`src/rtl/uart_pkg.sv`:
```
// Shared types and constants for the UART receiver.
package uart_pkg;

    localparam int DATA_BITS            = 8;
    localparam int CLKS_PER_BIT_DEFAULT = 434;

    typedef enum logic [2:0] {
        IDLE,
        START,
        DATA,
        STOP,
        BRK
    } state_t;

endpackage

```
`src/rtl/sync_2ff.sv`:
```
// 1-bit two-flop synchronizer for asynchronous inputs; resets to RST_VAL.
module sync_2ff #(
    parameter logic RST_VAL = 1'b1
) (
    input  logic i_clk,
    input  logic i_rst_n,
    input  logic i_d,
    output logic o_q
);

    logic r_meta;
    logic r_q;

    always_ff @(posedge i_clk or negedge i_rst_n) begin
        if (!i_rst_n) begin
            r_meta <= RST_VAL;
            r_q    <= RST_VAL;
        end else begin
            r_meta <= i_d;
            r_q    <= r_meta;
        end
    end

    assign o_q = r_q;

endmodule

```
`src/rtl/uart_rx.sv`:
```
// UART receiver, 8N1, LSB first; mid-bit sampling with glitch, framing and overrun detection.
module uart_rx
    import uart_pkg::*;
#(
    parameter int unsigned CLKS_PER_BIT = CLKS_PER_BIT_DEFAULT
) (
    input  logic       clk,
    input  logic       rst_n,
    input  logic       rx,
    input  logic       full,
    output logic [7:0] data,
    output logic       data_vld,
    output logic       frm_err,
    output logic       ovr_err,
    output logic       busy
);

    localparam int unsigned HALF_BIT = CLKS_PER_BIT / 2;
    localparam logic [15:0] HALF_M1  = 16'(HALF_BIT - 1);
    localparam logic [15:0] BIT_M1   = 16'(CLKS_PER_BIT - 1);
    localparam logic [2:0]  LAST_IDX = 3'(DATA_BITS - 1);

    logic                 w_rxs;

    state_t               r_state,   w_state_nxt;
    logic [15:0]          r_bit_cnt, w_bit_cnt_nxt;
    logic [2:0]           r_idx,     w_idx_nxt;
    logic [DATA_BITS-1:0] r_shift,   w_shift_nxt;
    logic [DATA_BITS-1:0] r_data,    w_data_nxt;
    logic                 r_vld,     w_vld_nxt;
    logic                 r_frm,     w_frm_nxt;
    logic                 r_ovr,     w_ovr_nxt;
    logic                 r_busy;

    sync_2ff #(
        .RST_VAL(1'b1)
    ) u_sync_rx (
        .i_clk  (clk),
        .i_rst_n(rst_n),
        .i_d    (rx),
        .o_q    (w_rxs)
    );

    always_ff @(posedge clk or negedge rst_n) begin
        if (!rst_n) begin
            r_state   <= IDLE;
            r_bit_cnt <= '0;
            r_idx     <= '0;
            r_shift   <= '0;
            r_data    <= '0;
            r_vld     <= 1'b0;
            r_frm     <= 1'b0;
            r_ovr     <= 1'b0;
            r_busy    <= 1'b0;
        end else begin
            r_state   <= w_state_nxt;
            r_bit_cnt <= w_bit_cnt_nxt;
            r_idx     <= w_idx_nxt;
            r_shift   <= w_shift_nxt;
            r_data    <= w_data_nxt;
            r_vld     <= w_vld_nxt;
            r_frm     <= w_frm_nxt;
            r_ovr     <= w_ovr_nxt;
            r_busy    <= (w_state_nxt != IDLE);
        end
    end

    always_comb begin
        w_state_nxt   = r_state;
        w_bit_cnt_nxt = r_bit_cnt + 16'd1;
        w_idx_nxt     = r_idx;
        w_shift_nxt   = r_shift;
        w_data_nxt    = r_data;
        w_vld_nxt     = 1'b0;
        w_frm_nxt     = 1'b0;
        w_ovr_nxt     = 1'b0;

        case (r_state)
            IDLE: begin
                w_bit_cnt_nxt = '0;
                if (!w_rxs) begin
                    w_state_nxt = START;
                end
            end
            START: begin
                if (r_bit_cnt == HALF_M1) begin
                    w_bit_cnt_nxt = '0;
                    w_idx_nxt     = '0;
                    w_state_nxt   = w_rxs ? IDLE : DATA;
                end
            end
            DATA: begin
                if (r_bit_cnt == BIT_M1) begin
                    w_bit_cnt_nxt = '0;
                    w_shift_nxt   = {w_rxs, r_shift[DATA_BITS-1:1]};
                    w_idx_nxt     = r_idx + 3'd1;
                    if (r_idx == LAST_IDX) begin
                        w_state_nxt = STOP;
                    end
                end
            end
            STOP: begin
                // Leave mid-stop-bit so a start edge with zero idle bits is still caught.
                if (r_bit_cnt == BIT_M1) begin
                    w_bit_cnt_nxt = '0;
                    if (!w_rxs) begin
                        w_frm_nxt   = 1'b1;
                        w_state_nxt = BRK;
                    end else if (full) begin
                        w_ovr_nxt   = 1'b1;
                        w_state_nxt = IDLE;
                    end else begin
                        w_data_nxt  = r_shift;
                        w_vld_nxt   = 1'b1;
                        w_state_nxt = IDLE;
                    end
                end
            end
            BRK: begin
                w_bit_cnt_nxt = '0;
                if (w_rxs) begin
                    w_state_nxt = IDLE;
                end
            end
            default: begin
                w_bit_cnt_nxt = '0;
                w_state_nxt   = IDLE;
            end
        endcase
    end

    assign data     = r_data;
    assign data_vld = r_vld;
    assign frm_err  = r_frm;
    assign ovr_err  = r_ovr;
    assign busy     = r_busy;

endmodule
```
`config.mk`:
```
export PLATFORM = ihp-sg13g2
export DESIGN_NAME = uart_rx
export DESIGN_NICKNAME = d
export VERILOG_FILES = /design/src/rtl/uart_pkg.sv /design/src/rtl/sync_2ff.sv /design/src/rtl/uart_rx.sv
export SDC_FILE = /design/constraint.sdc
export NUM_CORES = 1
export LEC_CHECK = 0
export BUFFER_PORTS_ARGS = -buffer_cell sg13g2_buf_4
export CAP_MARGIN = 20
export CORE_ASPECT_RATIO = 0.6
export CORE_MARGIN = 25
export CORE_UTILIZATION = 29
export DETAILED_ROUTE_END_ITERATION = 16
export PLACE_DENSITY = 0.47
export SETUP_SLACK_MARGIN = 0.3
export SYNTH_ARGS = -nofsm -noshare
export SYNTH_HDL_FRONTEND = slang
export SYNTH_HIERARCHICAL = 1
export SYNTH_SLANG_ARGS = --single-unit
```
`constraint.sdc`:
```
create_clock -name clk -period 2.35 [get_ports clk]
set_input_delay 0.47 -clock clk [delete_from_list [all_inputs] [get_ports clk]]
set_output_delay 0.47 -clock clk [all_outputs]
set_load 0.01 [all_outputs]
```
==> metrics.md, run 1 <==
| Metric | Value |
|---|---|
| # setup viols final | 0 |
| Logic pwr share | 4.8% |
| N_taps | 0 |
| Req. time, crit path | 2.41 ns |
| Syn avg cell area | 20.25 sq um |
| CTS Hold Bufs | 0 |
| Root Buffer | buf_8 |
| Sequential Power Share | 66.2% |
| Sw Ratio | 16.48% |
| Number of global-route vias before repair | 1421 |
| Internal cell power | 0.001392 W |
| # diodes | 0 |
| Post-Route WL | 5395 um |
| Setup WS pre-CTS | 0.9467 ns |
| GPL Wtd Cong | 0.4429 |
| Final core area utilization | 34.20% |
| Routed via count | 1277 |
| Least-Margin Pin Slew | 0.3596 ns |
| Maximum vdd drop | 3911 uV |
| Core Footprint | 11900 sq um |
| Seq cells post-synth | 44 |
| Synthesized instance count | 178 |
| Starting density of the core | 30.31% |
| Clock period minus worst slack | 1.391 ns |
| Critical path endpoint category | flip-flop |
| CTS tree | built |
| FMAX | 718.8 MHz |
| H-tree depth | 3 |
| Final ANT Viol Nets | 0 |
| Fin. max-slew vios | 0 |
| Unrepaired setup endpoints after global routing | no |
| Clock Latency Late Sink | 0.17 ns |
| Number of I/O port buffers | 15 |
| Dpl hpwl | 4121 um |
| GRT Util Overall | 3.053% |
| Synth-to-Final Area Change | 12.83% |
| Hold Crit Class | reg -> reg |
| Most common cell after layout, fill and taps aside | dfrbpq_1 |
| Max-fanout violation count | 0 |
| Crit-path cells | nor2b_1 -> and4_1 -> nand2_2 -> or3_1 -> buf_1 -> mux2_1 |
| Die Wd | 193.9 um |
| Share of power burned in the clock network | 29.0% |
| TritonCTS buffer count | 9 |
| Ports | 16 |
| Critical path's slowest cell | and4_1 |
| Initial antenna violation count | 0 |
| Drt pass-1 iters | 4 |
| Post-route DRC | 0 |
| Outcome | finished clean |
| Worst path bufs/invs | 1 |
| Arr. time, crit path | 1.45 ns |
| Worst setup SP type | flip-flop |
| Netlist cell types | 26 |
| Tcrit/Tclk final | 59.20% |
| Vias per cell | 6.024 |
| Switch Pwr | 0.0002748 W |
| Crit path largest cell delay | 0.26 ns |
| CP top delay family | simple AND/OR/NAND/NOR gates |
| Setup ws final | 0.9588 ns |
| Yosys warning count | 4 |
| Leakage | 511.6 nW |
| Clock Path Buffers | 2 |
| First-pass GRT wire length | 8740 um |
| Hold Vio Cnt, Final | 0 |
| Resize count post-CTS | 0 |
| Clock sink count | 44 |
| Syn nets | 182 |
| Post-synthesis sequential area ratio | 59.79% |
| Die ar. | 26450 sq um |
| Clk pin slew, worst setup/hold paths | 0.03 ns |
| Top FF cell, synth | dfrbpq_1 |
| Initial DRC Count | 59 |
| Die H | 136.4 um |
| Row Count | 22 |
| Fin Setup TNS | 0 ns |
| Gr ovfl total | 0 |
| Fin nets | 214 |
| Netlist area before placement | 3605 sq um |
| Post-CTS setup buffers | 0 |
| Cell area power density | 410.0 nW/um^2 |
| Largest net degree at the start of global routing | 9 |
| Most frequent cells in the layout | 44 x dfrbpq_1, 26 x nor2_1, 16 x mux2_1 |
| Worst setup path class | reg -> reg |
| Worst Skew | 0.002004 ns |
| Share of layout cells above drive strength 1 | 14.15% |
| WL per Instance | 25.45 um |
| CP max FO | 7 |
| Worst slew margin | 85.66% |
| Max-Cap Viols | 0 |
## metal layers
layer | track usage [%] | wire length [um] | vias up
Metal5 | 0 | 0 | -
Metal4 | 0 | 0 | 0
Metal3 | 6.098 | 2944 | 0
Metal2 | 6.073 | 2451 | 578
Metal1 | - | - | 699
## worst reg2reg max path, stage by stage, from the launching register on
cell	delay (ns)
dfrbpq_1	0.24
nor2b_1	0.13
and4_1	0.26
nand2_2	0.08
or3_1	0.23
buf_1	0.17
mux2_1	0.16
## power groups by stage
stage                     clock [W]  sequential (W)  combinational (W)
final                      0.000483         0.00110          0.0000801
after global routing       0.000524         0.00111          0.0000922
after CTS                  0.000491         0.00110          0.0000825
after detailed placement          0         0.00111          0.0000818
after global placement            0         0.00112          0.0000823
after floorplan                   0         0.00110          0.0000561
## final cells by class
class / instances / area [sq um]
Fill cell: 749 / 7827
Sequential cell: 44 / 2156
Multi-Input combinational cell: 120 / 1330
Timing Repair Buffer: 25 / 290.3
Clock buffer: 9 / 212.3
Inverter: 10 / 58.06
Clock inverter: 4 / 21.77
## path summary, 6_finish.rpt
path | start | to | slack (ns) | depth (start not counted)
setup / recovery | r_bit_cnt[4] | data[1] | 0.96 | 6
min in group asynchronous | rst_n | r_bit_cnt[6] | 0.50 | 1
max in group asynchronous | rst_n | busy | 1.31 | 3
setup reg to reg | r_bit_cnt[4] | data[1] | 0.96 | 6
hold reg to reg | u_sync_rx/r_meta | u_sync_rx/o_q | 0.19 | 0
hold / removal | u_sync_rx/r_meta | u_sync_rx/o_q | 0.19 | 0
## per-stage QoR
step | area, sq um | cells | hold WS, ns | total power, W
floorplan | 3605 | 178 | 0.1836 | 0.001160
global placement | 3834 | 199 | 0.1848 | 0.001198
detailed placement | 3834 | 199 | 0.1842 | 0.001195
CTS | 4068 | 212 | 0.1924 | 0.001678
global route | 4068 | 212 | 0.1961 | 0.001725
finish | 4068 | 212 | 0.1921 | 0.001668
## kinds of logic after synthesis
group | share of synthesized area, %
and+or+nand+nor | 18.67
DFF | 59.79
xor gates and xnor gates | 6.844
muxes | 8.606
buffers and inverters | 3.322
AOI/OAI and AO/OA | 2.768
## flip-flops by register name, summed over array words and instances (netlist names)
name / flops
frm_err: 1
u_sync_rx/o_q: 1
r_idx: 3
r_bit_cnt: 16
data: 8
busy: 1
u_sync_rx/r_meta: 1
r_state: 3
r_shift: 8
data_vld: 1
ovr_err: 1
## synthesized netlist by cell type, drive strengths merged (6+ instances only)
master / n / area (sq um)
xor2: 9 / 130.6
nand3: 10 / 90.72
inv: 10 / 58.06
mux2: 17 / 310.3
nor2b: 6 / 54.43
xnor2: 8 / 116.1
nand2: 11 / 83.46
dfrbpq: 44 / 2156
nor2: 26 / 188.7
o21ai: 6 / 54.43
(Power assumes the default switching activity.)
==> inputs of run 2 (changes only) <==
Settings changed: PLACE_DENSITY 0.47 to 0.49.
Clock period 2.35 ns to 1.2 ns, I/O delays scaled along.
==> run 2 against run 1 <==
  * Clock skew rose by 0.00080 ns
  * Final area is 11% higher
  * Largest power group unchanged
  * Setup slack worse by 0.87 ns
  * Count of clock-buffer cells in the layout increased by 2
  * Final cell count grew 17%
  * Die area unchanged
  * First-iteration DRC count is 20% lower
  * Power grew 100%
  * Global-route usage increased by 0.23 points
  * Non-clock buffer count increased by 34
==> metrics.md, run 2 (same netlist as run 1, synthesis figures left out) <==
| Metric | Value |
|---|---|
| Clock Latency Late Sink | 0.17 ns |
| Largest net degree at the start of global routing | 9 |
| Post-Layout Cell Count | 248 |
| FMAX | 899.9 MHz |
| Reg2reg setup slack | 0.09 ns |
| Post-Route WL | 6028 um |
| CTS tree | built |
| Hold Crit Class | in -> reg |
| Synth-to-Final Area Change | 25.52% |
| Dpl hpwl | 4301 um |
| Hold Vio Cnt, Final | 0 |
| Worst slew margin | 90.62% |
| Outcome | finished clean |
| WP depth | 6 |
| Post-route DRC | 0 |
| WL per Instance | 24.31 um |
| Final ANT Viol Nets | 0 |
| Ports | 16 |
| # setup viols final | 0 |
| Share of layout cells above drive strength 1 | 29.44% |
| Clock Path Buffers | 2 |
| N_taps | 0 |
| CP Capture Point | data[3] |
| Largest register FFs | 16 |
| Critical path endpoint category | flip-flop |
| Fin. max-slew vios | 0 |
| Worst path bufs/invs | 1 |
| Die H | 136.4 um |
| Vias per cell | 5.657 |
| Worst setup SP type | flip-flop |
| Routed via count | 1403 |
| Number of I/O port buffers | 15 |
| Gr ovfl total | 0 |
| Max-Cap Viols | 0 |
| H-tree depth | 3 |
| RR Endpoint | data[3] |
| Row Count | 22 |
| Most frequent cells in the layout | 36 x dfrbpq_1, 30 x buf_1, 19 x nor2_1, 19 x buf_4, 16 x mux2_1 |
| Most common cell after layout, fill and taps aside | dfrbpq_1 |
| Largest register by flop count | r_bit_cnt |
| First-pass GRT wire length | 9403 um |
| Crit path largest cell delay | 0.21 ns |
| Max-fanout violation count | 0 |
| Initial DRC Count | 47 |
| Fin nets | 248 |
| Tcrit/Tclk final | 92.61% |
| Die ar. | 26450 sq um |
| Leakage | 490.0 nW |
| Fin Setup TNS | 0 ns |
| # diodes | 0 |
| Critical path's slowest cell | and4_2 |
| Unrepaired setup endpoints after global routing | yes |
| Fill cells | 727 |
| Req. time, crit path | 1.26 ns |
| Initial antenna violation count | 0 |
| Reg area | 2170 sq um |
| Number of global-route vias before repair | 1546 |
| Clk pin slew, worst setup/hold paths | 0.03 ns |
| Starting density of the core | 30.31% |
| RR Startpoint | r_bit_cnt[10] |
| Clock sink count | 44 |
| Drt pass-1 iters | 4 |
| CP max FO | 5 |
| GPL Wtd Cong | 0.4443 |
| Crit-path cells | nor4_2 -> and4_2 -> nand2_2 -> or3_1 -> buf_4 -> mux2_1 |
| Die Wd | 193.9 um |
| Arr. time, crit path | 1.17 ns |
| Worst setup path class | reg -> reg |
| Worst setup path start | r_bit_cnt[10] |
| Worst Skew | 0.002802 ns |
| Dpl cells | 218 |
| Cell area power density | 749.4 nW/um^2 |
| Core Footprint | 11900 sq um |
| R2R cell count | 6 |
| Area of the multi-input gates | 1417 sq um |
| Root Buffer | buf_8 |
| Clock period minus worst slack | 1.111 ns |
| Least-Margin Pin Slew | 0.2352 ns |
| Pwr Total | 0.003391 W |
| TritonCTS buffer count | 9 |
| GRT Util Overall | 3.283% |
| Final core area utilization | 38.04% |
| CP top delay family | simple AND/OR/NAND/NOR gates |
| Maximum vdd drop | 4889 uV |
[run 2: changes by cell type in the layout (fill, tap and decap cells not counted), sizes merged]
cell	delta
buf	+36
[run 2: worst reg2reg max path: stages, from the launching register on]
cell and delay (ns):
dfrbpq_2 0.18, nor4_2 0.13, and4_2 0.21, nand2_2 0.07
or3_1 0.17, buf_4 0.10, mux2_1 0.13
[run 2: report_power, final]
part           switching [W]  internal (W)
clock               0.000376      0.000579
sequential         0.0000539       0.00211
combinational       0.000133      0.000142
[run 2: worst min path at each step]
stage	from	to	slack (ns)	depth (start not counted)
floorplan	u_sync_rx/r_meta	u_sync_rx/o_q	0.18	0
global placement	u_sync_rx/r_meta	u_sync_rx/o_q	0.18	0
detailed placement	u_sync_rx/r_meta	u_sync_rx/o_q	0.18	0
CTS	rx	u_sync_rx/r_meta	0.17	2
global route	rx	u_sync_rx/r_meta	0.16	2
finish	rx	u_sync_rx/r_meta	0.18	2
[run 2: layout make-up]
| type | instances | area share [%] |
|---|---|---|
| inverter | 10 | 1.283 |
| sequential | 44 | 47.96 |
| multi-input combinational | 120 | 31.32 |
| clock buffer | 11 | 5.012 |
| timing repair buffer | 59 | 13.95 |
| clock inverter | 4 | 0.4812 |
[run 2: layer usage]
metal   routed length, um  global-route usage (%)
Metal2               2945                   6.960
Metal3               3053                   6.230
Metal4                 29                       0
Metal5                  0                       0
[run 2: through the flow]
stage | setup WS (ns) | instance area, sq um | hold slack (ns)
after detailed placement | 0.04869 | 4044 | 0.1842
final | 0.08874 | 4525 | 0.1804
after global routing | 0.007917 | 4525 | 0.1641
after global placement | 0.05957 | 4044 | 0.1847
after floorplan | 0.01643 | 3652 | 0.1836
after CTS | 0.08099 | 4393 | 0.1678
[run 2: repair_timing]
action | CTS | global route
gates resized for setup | 13 | 15
hold buffers | 0 | 0
setup endpoints to repair | 41 | 41
setup buffers | 8 | 7
pin swaps | 6 | 13
==> inputs of run 3 (changes only) <==
Settings changed: CORE_UTILIZATION 29 to 52, PLACE_DENSITY 0.49 to 0.78.
==> run 3 against run 2 <==
  * The flow now finishes with violations (setup timing)
  * Global-route usage increased by 1.8 points
  * Clock power shrank 33%
  * Sequential share of layout area grew 0.59 points
  * Setup slack got worse by 0.11 ns
  * Count of clock-buffer cells in the layout grew 1
  * Flip-flop and latch count unchanged
  * Register-to-register slack got worse by 0.11 ns
==> metrics.md, run 3 (same netlist as run 1, synthesis figures left out) <==
| Metric | Value |
|---|---|
| Outcome | complete, but fails checks |
| Failing checks | setup timing |
| Core Footprint | 6474 sq um |
| N_taps | 0 |
| Largest register by flop count | r_bit_cnt |
| Clk pin slew, worst setup/hold paths | 0.05 ns |
| CTS tree | built |
| R2R cell count | 6 |
| # setup viols final | 9 |
| Area of the multi-input gates | 1419 sq um |
| First-pass GRT wire length | 9727 um |
| Worst Hold End | u_sync_rx/r_meta |
| Hold Vio Cnt, Final | 0 |
| RR Endpoint | data[3] |
| Die H | 114.5 um |
| Initial DRC Count | 135 |
| Min-Delay Path Depth | 2 |
| Tcrit/Tclk final | 101.6% |
| Synth-to-Final Area Change | 24.31% |
| Die Wd | 157.5 um |
| Number of I/O port buffers | 15 |
| Fill cells | 263 |
| FMAX | 820.6 MHz |
| Worst setup SP type | flip-flop |
| Clock sink count | 44 |
| Drt pass-1 iters | 4 |
| Arr. time, crit path | 1.33 ns |
| Die ar. | 18030 sq um |
| Largest register FFs | 16 |
| Crit-path cells | nor2b_1 -> and4_2 -> nand2_2 -> or3_1 -> buf_8 -> mux2_1 |
| Max-fanout violation count | 0 |
| GRT Util Overall | 5.054% |
| Leakage | 160.0 nW |
| TritonCTS buffer count | 9 |
| Number of global-route vias before repair | 1496 |
| WL per Instance | 26.89 um |
| Most frequent cells in the layout | 38 x buf_1, 33 x dfrbpq_1, 25 x buf_4 |
| Cell area power density | 685.2 nW/um^2 |
| Clock Latency Late Sink | 0.23 ns |
| Largest net degree at the start of global routing | 9 |
| Post-Layout Cell Count | 253 |
| Maximum vdd drop | 6965 uV |
| Clock period minus worst slack | 1.219 ns |
| Max-Cap Viols | 0 |
| Vias per cell | 6.162 |
| # diodes | 0 |
| Reg area | 2175 sq um |
| CTS Hold Bufs | 0 |
| Most common cell after layout, fill and taps aside | buf_1 |
| Root Buffer | buf_4 |
| GR Layer Usage Metal2 | 12.58% |
| Crit path largest cell delay | 0.25 ns |
| Gr ovfl total | 0 |
| Share of layout cells above drive strength 1 | 28.85% |
| CP max FO | 7 |
| Fin Setup TNS | -0.1095 ns |
| Critical path's slowest cell | and4_2 |
| Metal4 usage | 0% |
| Critical path endpoint category | flip-flop |
| Routing usage on Metal3 | 8.189% |
| Worst Skew | 0.007277 ns |
| Worst setup path class | reg -> reg |
| Hold Crit Class | in -> reg |
| Row Count | 16 |
| Initial antenna violation count | 0 |
| Fin. max-slew vios | 0 |
| Setup ws final | -0.01863 ns |
| Dpl cells | 208 |
| Busiest layer in global routing | Metal2 |
| Least-Margin Pin Slew | 0.2433 ns |
| Final ANT Viol Nets | 0 |
| Req. time, crit path | 1.31 ns |
| Post-route DRC | 0 |
| GPL Wtd Cong | 0.4585 |
| Hold Startpoint | rx |
| Worst slew margin | 90.30% |
| RR Startpoint | r_bit_cnt[7] |
| Post-Route WL | 6804 um |
| Clock Path Buffers | 2 |
| Reg2reg setup slack | -0.02 ns |
| Dpl hpwl | 4310 um |
| Starting density of the core | 55.69% |
| Ports | 16 |
| Fin nets | 252 |
| H-tree depth | 3 |
| Unrepaired setup endpoints after global routing | yes |
| Routed via count | 1559 |
[run 3: stage by stage]
step	power [W]	instance area (sq um)	worst slack, ns	hold WS (ns)	util (%)
finish	0.003071	4482	-0.01863	0.1180	69.23
global route	0.003187	4482	-0.07626	0.08862	69.23
CTS	0.003026	4309	0.03692	0.1051	66.56
detailed placement	0.002360	3954	0.01752	0.2024	61.07
global placement	0.002351	3954	0.01580	0.1893	61.07
floorplan	0.002288	3652	0.01643	0.1836	-
[run 3: timing repair]
action / 4_1_cts / 5_1_grt
pin swaps: 12 / 21
setup endpoints to repair: 41 / 42
setup buffers: 16 / 13
resized for setup: 17 / 15
cloned: 0 / 0
[run 3: worst max-delay path by stage]
stage | endpoint | from | slack, ns | depth (start not counted)
floorplan | data[0] | r_bit_cnt[11] | 0.02 | 7
global placement | r_bit_cnt[8] | r_bit_cnt[10] | 0.02 | 6
detailed placement | data[6] | r_bit_cnt[10] | 0.02 | 6
CTS | data[1] | r_bit_cnt[11] | 0.04 | 6
global route | data[3] | r_bit_cnt[7] | -0.08 | 6
finish | data[3] | r_bit_cnt[7] | -0.02 | 6
[run 3: metal layers]
| metal | routed length, um | share of wire (%) | vias to the layer above |
|---|---|---|---|
| Metal5 | 0 | 0 | - |
| Metal4 | 309 | 4.5 | 0 |
| Metal3 | 2866 | 42 | 65 |
| Metal2 | 3627 | 53 | 710 |
| Metal1 | - | - | 784 |
[run 3: final cells by class]
| cell class | instances | share of cell area (%) |
|---|---|---|
| clock buffer | 12 | 3.401 |
| timing repair buffer | 63 | 14.57 |
| multi-input combinational | 120 | 31.66 |
| clock inverter | 4 | 0.4858 |
| inverter | 10 | 1.336 |
| sequential | 44 | 48.54 |
[run 3: worst max-delay path: cells and delay by family, from the launching register on]
| kind | cells | cell delay [ns] |
|---|---|---|
| simple gates | 4 | 0.65 |
| mux | 1 | 0.13 |
| flops | 1 | 0.22 |
| buf+inv | 1 | 0.10 |
[run 3: power breakdown]
part           switching (W)  internal, W  total, W
Sequential         0.0000575      0.00210   0.00216
Combinational       0.000151     0.000120  0.000271
Clock               0.000330     0.000313  0.000643
